==> src/rtl/cpu_pkg.sv <==
// ----------------------------------------------------------------------------
// cpu_pkg
// Shared CPU datapath constants.
//   WORD_W        : datapath word width
//   BUS_SEL_W     : width of the bus source select code
//   SEL_*         : named select codes for every bus source
//   SEL_MAX_VALID : highest mapped select code
//   sel_unmapped(): flags select codes that have no source behind them
// ----------------------------------------------------------------------------
package cpu_pkg;

  localparam int WORD_W    = 32;
  localparam int BUS_SEL_W = 5;

  typedef logic [BUS_SEL_W-1:0] bus_sel_t;

  localparam bus_sel_t SEL_R0        = 5'd0;
  localparam bus_sel_t SEL_R1        = 5'd1;
  localparam bus_sel_t SEL_R2        = 5'd2;
  localparam bus_sel_t SEL_R3        = 5'd3;
  localparam bus_sel_t SEL_R4        = 5'd4;
  localparam bus_sel_t SEL_R5        = 5'd5;
  localparam bus_sel_t SEL_R6        = 5'd6;
  localparam bus_sel_t SEL_R7        = 5'd7;
  localparam bus_sel_t SEL_R8        = 5'd8;
  localparam bus_sel_t SEL_R9        = 5'd9;
  localparam bus_sel_t SEL_R10       = 5'd10;
  localparam bus_sel_t SEL_R11       = 5'd11;
  localparam bus_sel_t SEL_R12       = 5'd12;
  localparam bus_sel_t SEL_R13       = 5'd13;
  localparam bus_sel_t SEL_R14       = 5'd14;
  localparam bus_sel_t SEL_R15       = 5'd15;
  localparam bus_sel_t SEL_HI        = 5'd16;
  localparam bus_sel_t SEL_LO        = 5'd17;
  localparam bus_sel_t SEL_ZHI       = 5'd18;
  localparam bus_sel_t SEL_ZLO       = 5'd19;
  localparam bus_sel_t SEL_PC        = 5'd20;
  localparam bus_sel_t SEL_MDR       = 5'd21;
  localparam bus_sel_t SEL_INPORT    = 5'd22;
  localparam bus_sel_t SEL_CSEXT     = 5'd23;
  localparam bus_sel_t SEL_MAX_VALID = 5'd23;

  // True when the code selects nothing (24..31).
  function automatic logic sel_unmapped(input bus_sel_t code);
    return (code > SEL_MAX_VALID);
  endfunction

endpackage : cpu_pkg

==> src/rtl/bus_mux_if.sv <==
// ----------------------------------------------------------------------------
// bus_mux_if
// Groups every bus source, the select code and the registered bus outputs.
//   r0_in..r15_in, hi_in, lo_in, zhi_in, zlo_in, pc_in, mdr_in, inport_in,
//   c_sext_in : source words (WIDTH each)
//   sel       : source select code (SEL_W)
//   bus_out   : registered bus value (WIDTH)
//   sel_err   : registered unmapped-select flag
// Modports:
//   master : datapath/control side, drives sources and sel, reads the bus
//   slave  : the multiplexer, reads sources and sel, drives the bus
// ----------------------------------------------------------------------------
interface bus_mux_if #(
  parameter int WIDTH = cpu_pkg::WORD_W,
  parameter int SEL_W = cpu_pkg::BUS_SEL_W
);

  logic [WIDTH-1:0] r0_in;
  logic [WIDTH-1:0] r1_in;
  logic [WIDTH-1:0] r2_in;
  logic [WIDTH-1:0] r3_in;
  logic [WIDTH-1:0] r4_in;
  logic [WIDTH-1:0] r5_in;
  logic [WIDTH-1:0] r6_in;
  logic [WIDTH-1:0] r7_in;
  logic [WIDTH-1:0] r8_in;
  logic [WIDTH-1:0] r9_in;
  logic [WIDTH-1:0] r10_in;
  logic [WIDTH-1:0] r11_in;
  logic [WIDTH-1:0] r12_in;
  logic [WIDTH-1:0] r13_in;
  logic [WIDTH-1:0] r14_in;
  logic [WIDTH-1:0] r15_in;
  logic [WIDTH-1:0] hi_in;
  logic [WIDTH-1:0] lo_in;
  logic [WIDTH-1:0] zhi_in;
  logic [WIDTH-1:0] zlo_in;
  logic [WIDTH-1:0] pc_in;
  logic [WIDTH-1:0] mdr_in;
  logic [WIDTH-1:0] inport_in;
  logic [WIDTH-1:0] c_sext_in;
  logic [SEL_W-1:0] sel;
  logic [WIDTH-1:0] bus_out;
  logic             sel_err;

  modport master (
    output r0_in, r1_in, r2_in, r3_in, r4_in, r5_in, r6_in, r7_in,
    output r8_in, r9_in, r10_in, r11_in, r12_in, r13_in, r14_in, r15_in,
    output hi_in, lo_in, zhi_in, zlo_in, pc_in, mdr_in, inport_in, c_sext_in,
    output sel,
    input  bus_out, sel_err
  );

  modport slave (
    input  r0_in, r1_in, r2_in, r3_in, r4_in, r5_in, r6_in, r7_in,
    input  r8_in, r9_in, r10_in, r11_in, r12_in, r13_in, r14_in, r15_in,
    input  hi_in, lo_in, zhi_in, zlo_in, pc_in, mdr_in, inport_in, c_sext_in,
    input  sel,
    output bus_out, sel_err
  );

endinterface : bus_mux_if

==> src/rtl/bus_mux.sv <==
// ----------------------------------------------------------------------------
// bus_mux
// 24-source datapath bus multiplexer with one registered output stage.
// Ports:
//   clock : system clock, all updates on the rising edge
//   clear : synchronous active-high reset (bus_out and sel_err to 0)
//   bus   : bus_mux_if.slave -- sources, sel in; bus_out, sel_err out
// A full case over all 32 select codes feeds the output register, so there is
// no combinational path from any input to bus_out or sel_err. Unmapped codes
// (24..31) load zero and raise sel_err for that cycle.
// ----------------------------------------------------------------------------
module bus_mux
  import cpu_pkg::*;
#(
  parameter int WIDTH = WORD_W,
  parameter int SEL_W = BUS_SEL_W
) (
  input  logic       clock,
  input  logic       clear,
  bus_mux_if.slave   bus
);

  logic [WIDTH-1:0] mux_s;
  logic             sel_bad_s;
  logic [WIDTH-1:0] bus_out_r;
  logic             sel_err_r;

  // Source select: every code has an arm, unmapped codes drive zero.
  always_comb begin
    mux_s     = {WIDTH{1'b0}};
    sel_bad_s = 1'b0;
    case (bus.sel)
      SEL_R0:     mux_s = bus.r0_in;
      SEL_R1:     mux_s = bus.r1_in;
      SEL_R2:     mux_s = bus.r2_in;
      SEL_R3:     mux_s = bus.r3_in;
      SEL_R4:     mux_s = bus.r4_in;
      SEL_R5:     mux_s = bus.r5_in;
      SEL_R6:     mux_s = bus.r6_in;
      SEL_R7:     mux_s = bus.r7_in;
      SEL_R8:     mux_s = bus.r8_in;
      SEL_R9:     mux_s = bus.r9_in;
      SEL_R10:    mux_s = bus.r10_in;
      SEL_R11:    mux_s = bus.r11_in;
      SEL_R12:    mux_s = bus.r12_in;
      SEL_R13:    mux_s = bus.r13_in;
      SEL_R14:    mux_s = bus.r14_in;
      SEL_R15:    mux_s = bus.r15_in;
      SEL_HI:     mux_s = bus.hi_in;
      SEL_LO:     mux_s = bus.lo_in;
      SEL_ZHI:    mux_s = bus.zhi_in;
      SEL_ZLO:    mux_s = bus.zlo_in;
      SEL_PC:     mux_s = bus.pc_in;
      SEL_MDR:    mux_s = bus.mdr_in;
      SEL_INPORT: mux_s = bus.inport_in;
      SEL_CSEXT:  mux_s = bus.c_sext_in;
      default:    mux_s = {WIDTH{1'b0}};
    endcase
    sel_bad_s = sel_unmapped(bus.sel);
  end

  // Output register stage; clear wins over any pending selection.
  always_ff @(posedge clock) begin
    if (clear) begin
      bus_out_r <= {WIDTH{1'b0}};
      sel_err_r <= 1'b0;
    end else begin
      bus_out_r <= mux_s;
      sel_err_r <= sel_bad_s;
    end
  end

  assign bus.bus_out = bus_out_r;
  assign bus.sel_err = sel_err_r;

endmodule : bus_mux

==> src/flat_wrapper.sv <==
// flat-port wrapper written by rule: the top's interface ports become plain ports
module bus_mux_flat import cpu_pkg::*;
#(
  parameter int WIDTH = WORD_W,
  parameter int SEL_W = BUS_SEL_W
)
  (clock, clear, bus_r0_in, bus_r1_in, bus_r2_in, bus_r3_in, bus_r4_in, bus_r5_in, bus_r6_in, bus_r7_in, bus_r8_in, bus_r9_in, bus_r10_in, bus_r11_in, bus_r12_in, bus_r13_in, bus_r14_in, bus_r15_in, bus_hi_in, bus_lo_in, bus_zhi_in, bus_zlo_in, bus_pc_in, bus_mdr_in, bus_inport_in, bus_c_sext_in, bus_sel, bus_bus_out, bus_sel_err);
  bus_mux_if #(.WIDTH(WIDTH), .SEL_W(SEL_W)) bus_i ();
  input  logic clock;
  input  logic clear;
  input wire logic [$bits(bus_i.r0_in)-1:0] bus_r0_in;
  input wire logic [$bits(bus_i.r1_in)-1:0] bus_r1_in;
  input wire logic [$bits(bus_i.r2_in)-1:0] bus_r2_in;
  input wire logic [$bits(bus_i.r3_in)-1:0] bus_r3_in;
  input wire logic [$bits(bus_i.r4_in)-1:0] bus_r4_in;
  input wire logic [$bits(bus_i.r5_in)-1:0] bus_r5_in;
  input wire logic [$bits(bus_i.r6_in)-1:0] bus_r6_in;
  input wire logic [$bits(bus_i.r7_in)-1:0] bus_r7_in;
  input wire logic [$bits(bus_i.r8_in)-1:0] bus_r8_in;
  input wire logic [$bits(bus_i.r9_in)-1:0] bus_r9_in;
  input wire logic [$bits(bus_i.r10_in)-1:0] bus_r10_in;
  input wire logic [$bits(bus_i.r11_in)-1:0] bus_r11_in;
  input wire logic [$bits(bus_i.r12_in)-1:0] bus_r12_in;
  input wire logic [$bits(bus_i.r13_in)-1:0] bus_r13_in;
  input wire logic [$bits(bus_i.r14_in)-1:0] bus_r14_in;
  input wire logic [$bits(bus_i.r15_in)-1:0] bus_r15_in;
  input wire logic [$bits(bus_i.hi_in)-1:0] bus_hi_in;
  input wire logic [$bits(bus_i.lo_in)-1:0] bus_lo_in;
  input wire logic [$bits(bus_i.zhi_in)-1:0] bus_zhi_in;
  input wire logic [$bits(bus_i.zlo_in)-1:0] bus_zlo_in;
  input wire logic [$bits(bus_i.pc_in)-1:0] bus_pc_in;
  input wire logic [$bits(bus_i.mdr_in)-1:0] bus_mdr_in;
  input wire logic [$bits(bus_i.inport_in)-1:0] bus_inport_in;
  input wire logic [$bits(bus_i.c_sext_in)-1:0] bus_c_sext_in;
  input wire logic [$bits(bus_i.sel)-1:0] bus_sel;
  output wire logic [$bits(bus_i.bus_out)-1:0] bus_bus_out;
  output wire logic [$bits(bus_i.sel_err)-1:0] bus_sel_err;
  assign bus_i.r0_in = bus_r0_in;
  assign bus_i.r1_in = bus_r1_in;
  assign bus_i.r2_in = bus_r2_in;
  assign bus_i.r3_in = bus_r3_in;
  assign bus_i.r4_in = bus_r4_in;
  assign bus_i.r5_in = bus_r5_in;
  assign bus_i.r6_in = bus_r6_in;
  assign bus_i.r7_in = bus_r7_in;
  assign bus_i.r8_in = bus_r8_in;
  assign bus_i.r9_in = bus_r9_in;
  assign bus_i.r10_in = bus_r10_in;
  assign bus_i.r11_in = bus_r11_in;
  assign bus_i.r12_in = bus_r12_in;
  assign bus_i.r13_in = bus_r13_in;
  assign bus_i.r14_in = bus_r14_in;
  assign bus_i.r15_in = bus_r15_in;
  assign bus_i.hi_in = bus_hi_in;
  assign bus_i.lo_in = bus_lo_in;
  assign bus_i.zhi_in = bus_zhi_in;
  assign bus_i.zlo_in = bus_zlo_in;
  assign bus_i.pc_in = bus_pc_in;
  assign bus_i.mdr_in = bus_mdr_in;
  assign bus_i.inport_in = bus_inport_in;
  assign bus_i.c_sext_in = bus_c_sext_in;
  assign bus_i.sel = bus_sel;
  assign bus_bus_out = bus_i.bus_out;
  assign bus_sel_err = bus_i.sel_err;
  bus_mux #(.WIDTH(WIDTH), .SEL_W(SEL_W)) u_core (.clock(clock), .clear(clear), .bus(bus_i));
endmodule
==> config.mk <==
export PLATFORM = ihp-sg13g2
export DESIGN_NAME = bus_mux_flat
export DESIGN_NICKNAME = d
export VERILOG_FILES = /design/src/rtl/cpu_pkg.sv /design/src/rtl/bus_mux_if.sv /design/src/rtl/bus_mux.sv /design/src/flat_wrapper.sv
export SDC_FILE = /design/constraint.sdc
export NUM_CORES = 1
export LEC_CHECK = 0
export BUFFER_PORTS_ARGS = -buffer_cell sg13g2_buf_4
export CAP_MARGIN = 10
export CORE_AREA = 18 18 256 259
export CTS_CLUSTER_SIZE = 6
export DETAILED_ROUTE_END_ITERATION = 16
export DIE_AREA = 0 0 274 277
export PLACE_DENSITY_LB_ADDON = 0.12
export SKIP_CTS_REPAIR_TIMING = 1
export SLEW_MARGIN = 20
export SYNTH_ARGS = -nofsm -noshare
export SYNTH_HDL_FRONTEND = slang
export SYNTH_SLANG_ARGS = --single-unit
==> constraint.sdc <==
create_clock -name clock -period 3.65 [get_ports clock]
set_input_delay 0.5475 -clock clock [delete_from_list [all_inputs] [get_ports clock]]
set_output_delay 0.5475 -clock clock [all_outputs]
set_load 0.03 [all_outputs]
==> reports/summary.txt, run 1 <==
TritonRoute pass-1 iters = 5
max incr delay on CP = 340 ps
Final Hold Fails = 0
DR iter-0 viols = 1219
PortBufs = 807
Post-layout nets = 2650
CTS Buffer Depth = 2
Worst setup EP type = flop
Final Cycle Share = 73.02%
largest net degree at the start of global routing = 9
Max Freq = 375.2 MHz
antenna-violating nets left = 0
# setup viols final = 0
Final Non-Filler Cells = 1880
total power = 0.001849 W
outcome = finished, final reports clean
final WL = 110900 um
syn_area_per_cell = 12.47 um^2
Yosys cell types = 38
largest area contributor in the netlist = a22oi_1
crit path time final = 2665 ps
Top FF cell, synth = dfrbpq_1
Leakage = 2218 nW
area of the die = 0.07590 mm^2
CP cell instances = buf_4 > buf_1 > buf_1 > nand3_1 > nor2_1 > buf_1 > buf_1 > a22oi_1 > and4_1 > a21oi_1
RSZ-0062 raised after global routing = no
clock sinks = 33
Fin Setup TNS = 0 ps
worst-margin pin slew = 708.1 ps
drt wl/cell = 58.98 um
CP Data Arrival Time = 2720 ps
H-tree depth = 3
Critical Path Start Type = input port
crit-path most repeated cell = buf_1
Max Fanout on Critical Path = 8
Finished Cell Area = 0.02418 mm^2
Seq/Total Area, Yosys = 12.86%
Metal4 wire len = 5565 um
#FFs+latches synth = 33
vias in the first global route = 12928
Initial Util = 22.23%
Metal3 wire len = 54840 um
n_taps = 0
# DRC = 0
Vias/cell = 6.725
PD cells = 76.48 mW/mm^2
Fillers = 3713
HPWL after DPL = 98310 um
synth top area cells = a22oi_1 (22%), mux2_1 (14%), dfrbpq_1 (13%), nand3_1 (4.3%), buf_8 (4.3%)
clock transition at the registers of the reported paths = 30 ps
max-fanout violation count = 0
maxcap violations = 0
cells after synthesis = 1009
Syn. warnings = 1
Setup CP Type = in2reg
Pins Over Slew Limit = 0
Clock Tree Root = buf_8
via count = 12643
CTS Buf Count = 9
Cells after DPL = 1864
initial antenna violation count = 0
Metal2 WL = 50090 um
Die Ht = 277 um
core footprint = 0.05658 mm^2
final core utilization = 42.74%
gr usage total = 18.39%
Horiz. Die Dim = 274 um
Area after DPL = 0.02393 mm^2
grt ovf = 0
share of the synthesized area in the top cell type = 22.01%
share of layout cells above drive strength 1 = 45.48%
Worst EP required = 3700 ps
slew margin rel. = 71.76%
antenna cells = 0
CP max-delay cell = nor2_1
global-route wire length before repair = 141300 um
Core Rows = 63
CTS tree = built
Area growth syn-to-layout = 92.23%
VDD IR max = 2.893 mV
Synth Cell Area = 0.01258 mm^2
placer's final routability congestion estimate = 0.6530
HP Class = in2reg
# IOs = 808
layout by cell type, fill, tap and decap left out:
master and instances:
nand3_1 60, nor3_2 5, nor3_1 27, a221oi_1 17, mux4_1 3, nand2b_1 21
a22oi_1 255, mux2_1 99, nor2_1 72, nor2b_2 1, a21oi_1 54, or2_1 2
a21o_1 2, or2_2 1, nor2_2 21, nand3b_1 8, and3_1 8, nor4_2 1
buf_8 9, buf_1 117, buf_2 5, and2_1 25, nand2b_2 1, dfrbpq_1 33
o21ai_1 26, nand4_1 31, a21oi_2 1, buf_4 807, nand2_2 2, nor4_1 15
tiehi 33, or3_1 1, and4_1 17, nand2_1 62, inv_4 1, inv_1 26
nor2b_1 11
final timing paths:
path | slack [ps] | cells past startpoint | endpoint | startpoint
setup / recovery | 980 | 10 | u_core.bus.bus_out[19] | bus_sel[1]
hold / removal | 490 | 2 | u_core.bus.sel_err | clear
sequential cells by signal, summed over array words and instances, names as in the netlist:
signal	cells
u_core.bus.bus_out	32
u_core.bus.sel_err	1
metrics by stage:
stage | setup WS [ps] | hold slack [ps]
after detailed placement | 895.1 | 682.0
after CTS | 1097 | 467.1
after global placement | 927.6 | 681.8
final | 984.8 | 487.6
after floorplan | 2098 | 603.4
after global routing | 916.8 | 457.7
routing by layer:
metal	vias to the layer above	part of all wire (%)	global-route usage, %
Metal1	5644	-	-
Metal2	6340	45	41.08
Metal3	632	49	32.62
Metal4	27	5.0	0.5794
Metal5	-	0.36	0.1432
critical path, delay by kind of cell:
family / cells / cell delay (ps)
AO/OA/AOI/OAI: 2 / 220
buffers and inverters: 5 / 1160
AND/OR/NAND/NOR: 3 / 790
synth_stat cells, drive strengths merged, types with 25 or more instances:
cell / count
a21oi: 55
a22oi: 255
and2: 25
buf: 106
dfrbpq: 33
mux2: 99
nand2: 64
nand3: 60
nand4: 31
nor2: 93
nor3: 32
o21ai: 26
power breakdown:
part / internal, W / switching, W
sequential: 0.000524 / 0.00000938
combinational: 0.000559 / 0.000404
clock: 0.000188 / 0.000162
logic make-up after synthesis:
logic type / synth area share, %
other: 0.05774
DFF: 12.86
muxes: 15.20
AOI/OAI and AO/OA: 30.06
buffers and inverters: 12.76
and+or+nand+nor: 29.06
final cells by class:
type                    instances  area [um^2]  area share, %
inverters                      20        114.3         0.4727
multi-input cells             849         9351          38.67
clock buffers                   9        212.3         0.8779
flip-flops and latches         33         1617          6.686
tie cells                      33        239.5         0.9905
repair buffers                929        12610          52.14
clock inverters                 7        38.10         0.1576
Power figures use the tool's default switching activity.
==> inputs of run 2 (changes only) <==
- CORE_AREA: 18 18 256 259 -> 18 18 258 261
- DIE_AREA: 0 0 274 277 -> 0 0 276 279
- clock period: 3.65 -> 2.6 ns (I/O delays scaled with it)
==> run 2 against run 1 <==
Against the previous run:
- largest cell class unchanged
- sequential power up 40%
- first-iteration DRC count rose by 12%
- largest power group unchanged
- power grew 41%
- non-clock buffer count up 44
- design area up 1.9%
==> reports/summary.txt, run 2 (synthesized netlist as in run 1, its figures left out) <==
outcome = finished, final reports clean
CP cell instances = buf_4 > buf_1 > nand3b_1 > nor2_1 > buf_1 > nand2_1 > o21ai_1 > nor4_1 > a21oi_1
Pins Over Slew Limit = 0
clock sinks = 33
PortBufs = 807
Critical path origin = bus_sel[0]
Storage cell area = 0.001617 mm^2
Area after DPL = 0.02439 mm^2
placer's final routability congestion estimate = 0.6306
slew margin rel. = 71.90%
Horiz. Die Dim = 276 um
H-tree depth = 3
via count = 12833
largest net degree at the start of global routing = 9
CTS tree = built
RSZ-0062 raised after global routing = no
hold path depth = 2
CP top delay family = simple AND/OR/NAND/NOR gates
sequential share of power = 28.8%
Post-layout nets = 2694
internal power = 0.001798 W
Clock power frac = 18.6%
maxcap violations = 0
most frequent cells in the layout = buf_4 (813), a22oi_1 (255), buf_1 (125), mux2_1 (99), nor2_1 (72)
CTS Buf Count = 9
Setup CP Type = in2reg
Fillers = 3800
Max Freq = 473.0 MHz
CP max-delay cell = nor2_1
Area growth syn-to-layout = 95.89%
CTS Buffer Depth = 2
WP buf/inv = 3
HPWL after DPL = 99340 um
antenna-violating nets left = 0
# setup viols final = 0
n_taps = 0
vias in the first global route = 13111
Critical Path Start Type = input port
HP Class = in2reg
gr usage total = 18.23%
clock transition at the registers of the reported paths = 30 ps
Die Ht = 279 um
area of the multi-input gates = 0.009351 mm^2
# IOs = 808
DR iter-0 viols = 1362
max reg flops = 32
Worst EP required = 2650 ps
TritonRoute pass-1 iters = 5
Clock Tree Root = buf_8
worst-margin pin slew = 704.5 ps
# DRC = 0
grt ovf = 0
crit path time final = 2114 ps
most common cell after layout, fill and taps aside = buf_4
Final Hold Fails = 0
HP Start = clear
max incr delay on CP = 600 ps
VDD IR max = 5.765 mV
crit-path most repeated cell = buf_1
Max Fanout on Critical Path = 7
Worst setup EP type = flop
final WL = 111300 um
Vias/cell = 6.670
global-route wire length before repair = 141500 um
initial antenna violation count = 0
sw power = 0.0008013 W
Leakage = 2286 nW
Gate power share = 52.7%
core footprint = 0.05794 mm^2
Core Rows = 64
area of the die = 0.07700 mm^2
PD cells = 105.6 mW/mm^2
antenna cells = 0
drt wl/cell = 57.83 um
Final Cycle Share = 81.31%
Stages on worst setup path = 9
Finished Cell Area = 0.02464 mm^2
Fin Setup TNS = 0 ps
Initial Util = 21.71%
max-fanout violation count = 0
share of layout cells above drive strength 1 = 46.31%
final core utilization = 42.53%
CP Data Arrival Time = 2160 ps
sw frac = 30.79%
run 2: changes by cell type in the layout (fill, tap and decap cells not counted), sizes merged:
cell,change
buf,+44
run 2: path summary, 6_finish.rpt:
path / slack (ps) / endpoint
setup / recovery: 490 / u_core.bus.bus_out[7]
hold / removal: 340 / u_core.bus.sel_err
run 2: layout make-up:
type | count | share of cell area [%]
timing repair buffer | 973 | 53.04
multi-input combinational | 849 | 37.95
sequential | 33 | 6.561
tie | 33 | 0.9719
clock buffer | 9 | 0.8615
inverter | 20 | 0.4639
clock inverter | 7 | 0.1546
run 2: power by group through the flow:
stage / sequential [W] / clock, W / combinational (W)
2_1_floorplan: 0.000784 / 0 / 0.000407
3_3_place_gp: 0.000755 / 0 / 0.00135
3_5_place_dp: 0.000755 / 0 / 0.00135
4_1_cts: 0.000748 / 0.000482 / 0.00135
5_1_grt: 0.000750 / 0.000508 / 0.00144
6_report: 0.000748 / 0.000483 / 0.00137
run 2: stage by stage:
step	setup WS, ps	total power, W	hold WS, ps	std cells
6_report	486.0	0.002602	340.9	1924
3_5_place_dp	335.2	0.002106	531.7	1908
4_1_cts	544.7	0.002585	320.8	1924
2_1_floorplan	1205	0.001192	445.9	1041
3_3_place_gp	329.5	0.002102	529.1	1908
5_1_grt	418.3	0.002695	310.9	1924
run 2: routing by layer:
layer   vias up  global-route usage, %  wire, um
Metal5        -                 0.4084       886
Metal4       38                 0.7450      6249
Metal3      735                  32.03     54520
Metal2     6328                  40.59     49610
Metal1     5732                      -         -
==> inputs of run 3 (changes only) <==
- ABC_AREA: unset -> 1
- CORE_AREA: 18 18 258 261 -> 18 18 256 259
- DIE_AREA: 0 0 276 279 -> 0 0 274 277
- clock period: 2.6 -> 2.15 ns (I/O delays scaled with it)
==> run 3 against run 2 <==
Against the previous run:
- power grew 12%
- global-route usage down 0.82 points
- highest routed layer unchanged
- worst setup slack lost 170 ps
- non-clock buffer count up 26
- final cell count rose by 31%
- first-iteration DRC count is 26% lower
- synthesized cell count is 57% higher
- clock power increased by 11%
==> reports/summary.txt, run 3 <==
share of layout cells above drive strength 1 = 39.84%
RSZ-0062 raised after global routing = no
Die Ht = 277 um
Metal3 wire len = 53920 um
most frequent cells in the layout = buf_4 (819), nand2_1 (612), nand3_1 (323), nor2_1 (188), buf_1 (128)
most instantiated cells after synthesis = nand2_1 (612), nand3_1 (323), nor2_1 (188)
outcome = finished, final reports clean
clock transition at the registers of the reported paths = 30 ps
PD cells = 106.5 mW/mm^2
Clock Tree Root = buf_8
worst-margin pin slew = 374.2 ps
area of the die = 0.07590 mm^2
Initial Util = 26.41%
Max Freq = 546.5 MHz
crit path time final = 1830 ps
initial antenna violation count = 0
# DRC = 0
cells after synthesis = 1587
Max Fanout on Critical Path = 8
Leakage = 2040 nW
antenna cells = 0
DR iter-0 viols = 1002
syn_area_per_cell = 9.415 um^2
largest net degree at the start of global routing = 9
Vias/cell = 5.740
VDD IR max = 4.865 mV
global-route wire length before repair = 137800 um
max-fanout violation count = 0
max incr delay on CP = 310 ps
grt ovf = 0
Core Rows = 63
H-tree depth = 3
WP buf/inv = 4
Fin Setup TNS = 0 ps
vias in the first global route = 14621
Seq/Total Area, Yosys = 10.82%
PortBufs = 807
HPWL after DPL = 94590 um
Worst setup EP type = flop
gr usage total = 17.41%
slew margin rel. = 85.08%
Synth Cell Area = 0.01494 mm^2
CTS Buf Count = 9
Worst EP required = 2200 ps
Critical Path Start Type = input port
# setup viols final = 0
CTS Buffer Depth = 2
crit-path most repeated cell = nand2_1
largest area contributor in the netlist = nand2_1
Setup WS pre-CTS = 128.6 ps
share of the synthesized area in the top cell type = 29.73%
Hold WS = 310.5 ps
count leader, synth = nand2_1
most common cell after layout, fill and taps aside = buf_4
Final Cycle Share = 85.12%
Metal2 WL = 46230 um
Pins Over Slew Limit = 0
CTS tree = built
antenna-violating nets left = 0
clock sinks = 33
drt wl/cell = 41.65 um
final WL = 104900 um
CP max-delay cell = nor2_2
core footprint = 0.05658 mm^2
Final Hold Fails = 0
Setup CP Type = in2reg
# IOs = 808
max reg flops = 32
Setup WS post-layout = 320.0 ps
CP cell instances = buf_4 > inv_1 > nand3_1 > nor2_2 > buf_1 > buf_1 > nand2_1 > nand2_1 > nor2_1 > nand2_1 > nor2_2 > a21oi_2
CP Data Arrival Time = 1880 ps
n_taps = 0
Yosys cell types = 23
Area growth syn-to-layout = 83.24%
Post-layout nets = 3290
Top FF cell, synth = dfrbpq_1
CP top delay family = simple AND/OR/NAND/NOR gates
synth top area cells = nand2_1 (30%), nand3_1 (20%), dfrbpq_1 (11%), nor2_1 (9.1%), nand2_2 (4.2%)
maxcap violations = 0
Horiz. Die Dim = 274 um
TritonRoute pass-1 iters = 4
#FFs+latches synth = 33
Metal4 wire len = 4690 um
via count = 14464
placer's final routability congestion estimate = 0.6453
HP Class = in2reg
Syn. warnings = 1
==> run 3: final timing paths <==
| check | end | startpoint | slack, ps | depth (start not counted) |
|---|---|---|---|---|
| worst min-delay path | u_core.bus.sel_err | clear | 310 | 2 |
| worst max-delay path | u_core.bus.bus_out[23] | bus_sel[3] | 320 | 12 |
==> run 3: area by class of cell <==
type | count | area [um^2]
clock inverters | 7 | 38.10
clock buffers | 9 | 212.3
tie cells | 33 | 239.5
repair buffers | 999 | 13360
flip-flops and latches | 33 | 1617
fillers | 3657 | 29200
multi-input cells | 1417 | 11780
inverters | 22 | 136.1
==> run 3: logic make-up after synthesis <==
kind of cell / Yosys count / share of synthesized area (%)
AND/OR/NAND/NOR: 1293 / 70.00
buffers and inverters: 136 / 10.32
AO/OA/AOI/OAI: 124 / 8.807
flip-flops: 33 / 10.82
other: 1 / 0.04858
==> run 3: power breakdown <==
part           switching, W  internal (W)
Sequential        0.0000156      0.000893
Combinational      0.000606      0.000866
Clock              0.000216      0.000317
Total              0.000838       0.00208
==> run 3: routing by layer <==
layer / GRT usage (%) / up-vias / share of wire (%)
Metal1: - / 7009 / -
Metal2: 37.86 / 6879 / 44
Metal3: 31.85 / 571 / 51
Metal4: 0.4090 / 5 / 4.5
Metal5: 0.04921 / - / 0.094
==> run 3: per-stage QoR <==
stage / std cells / instance area (um^2) / utilization [%] / total power (W)
after floorplan: 1619 / 15170 / - / 0.001310
after global placement: 2504 / 27130 / 47.95 / 0.002364
after detailed placement: 2504 / 27130 / 47.95 / 0.002371
after CTS: 2520 / 27380 / 48.39 / 0.002903
after global routing: 2520 / 27380 / 48.39 / 0.003025
final: 2520 / 27380 / 48.39 / 0.002916
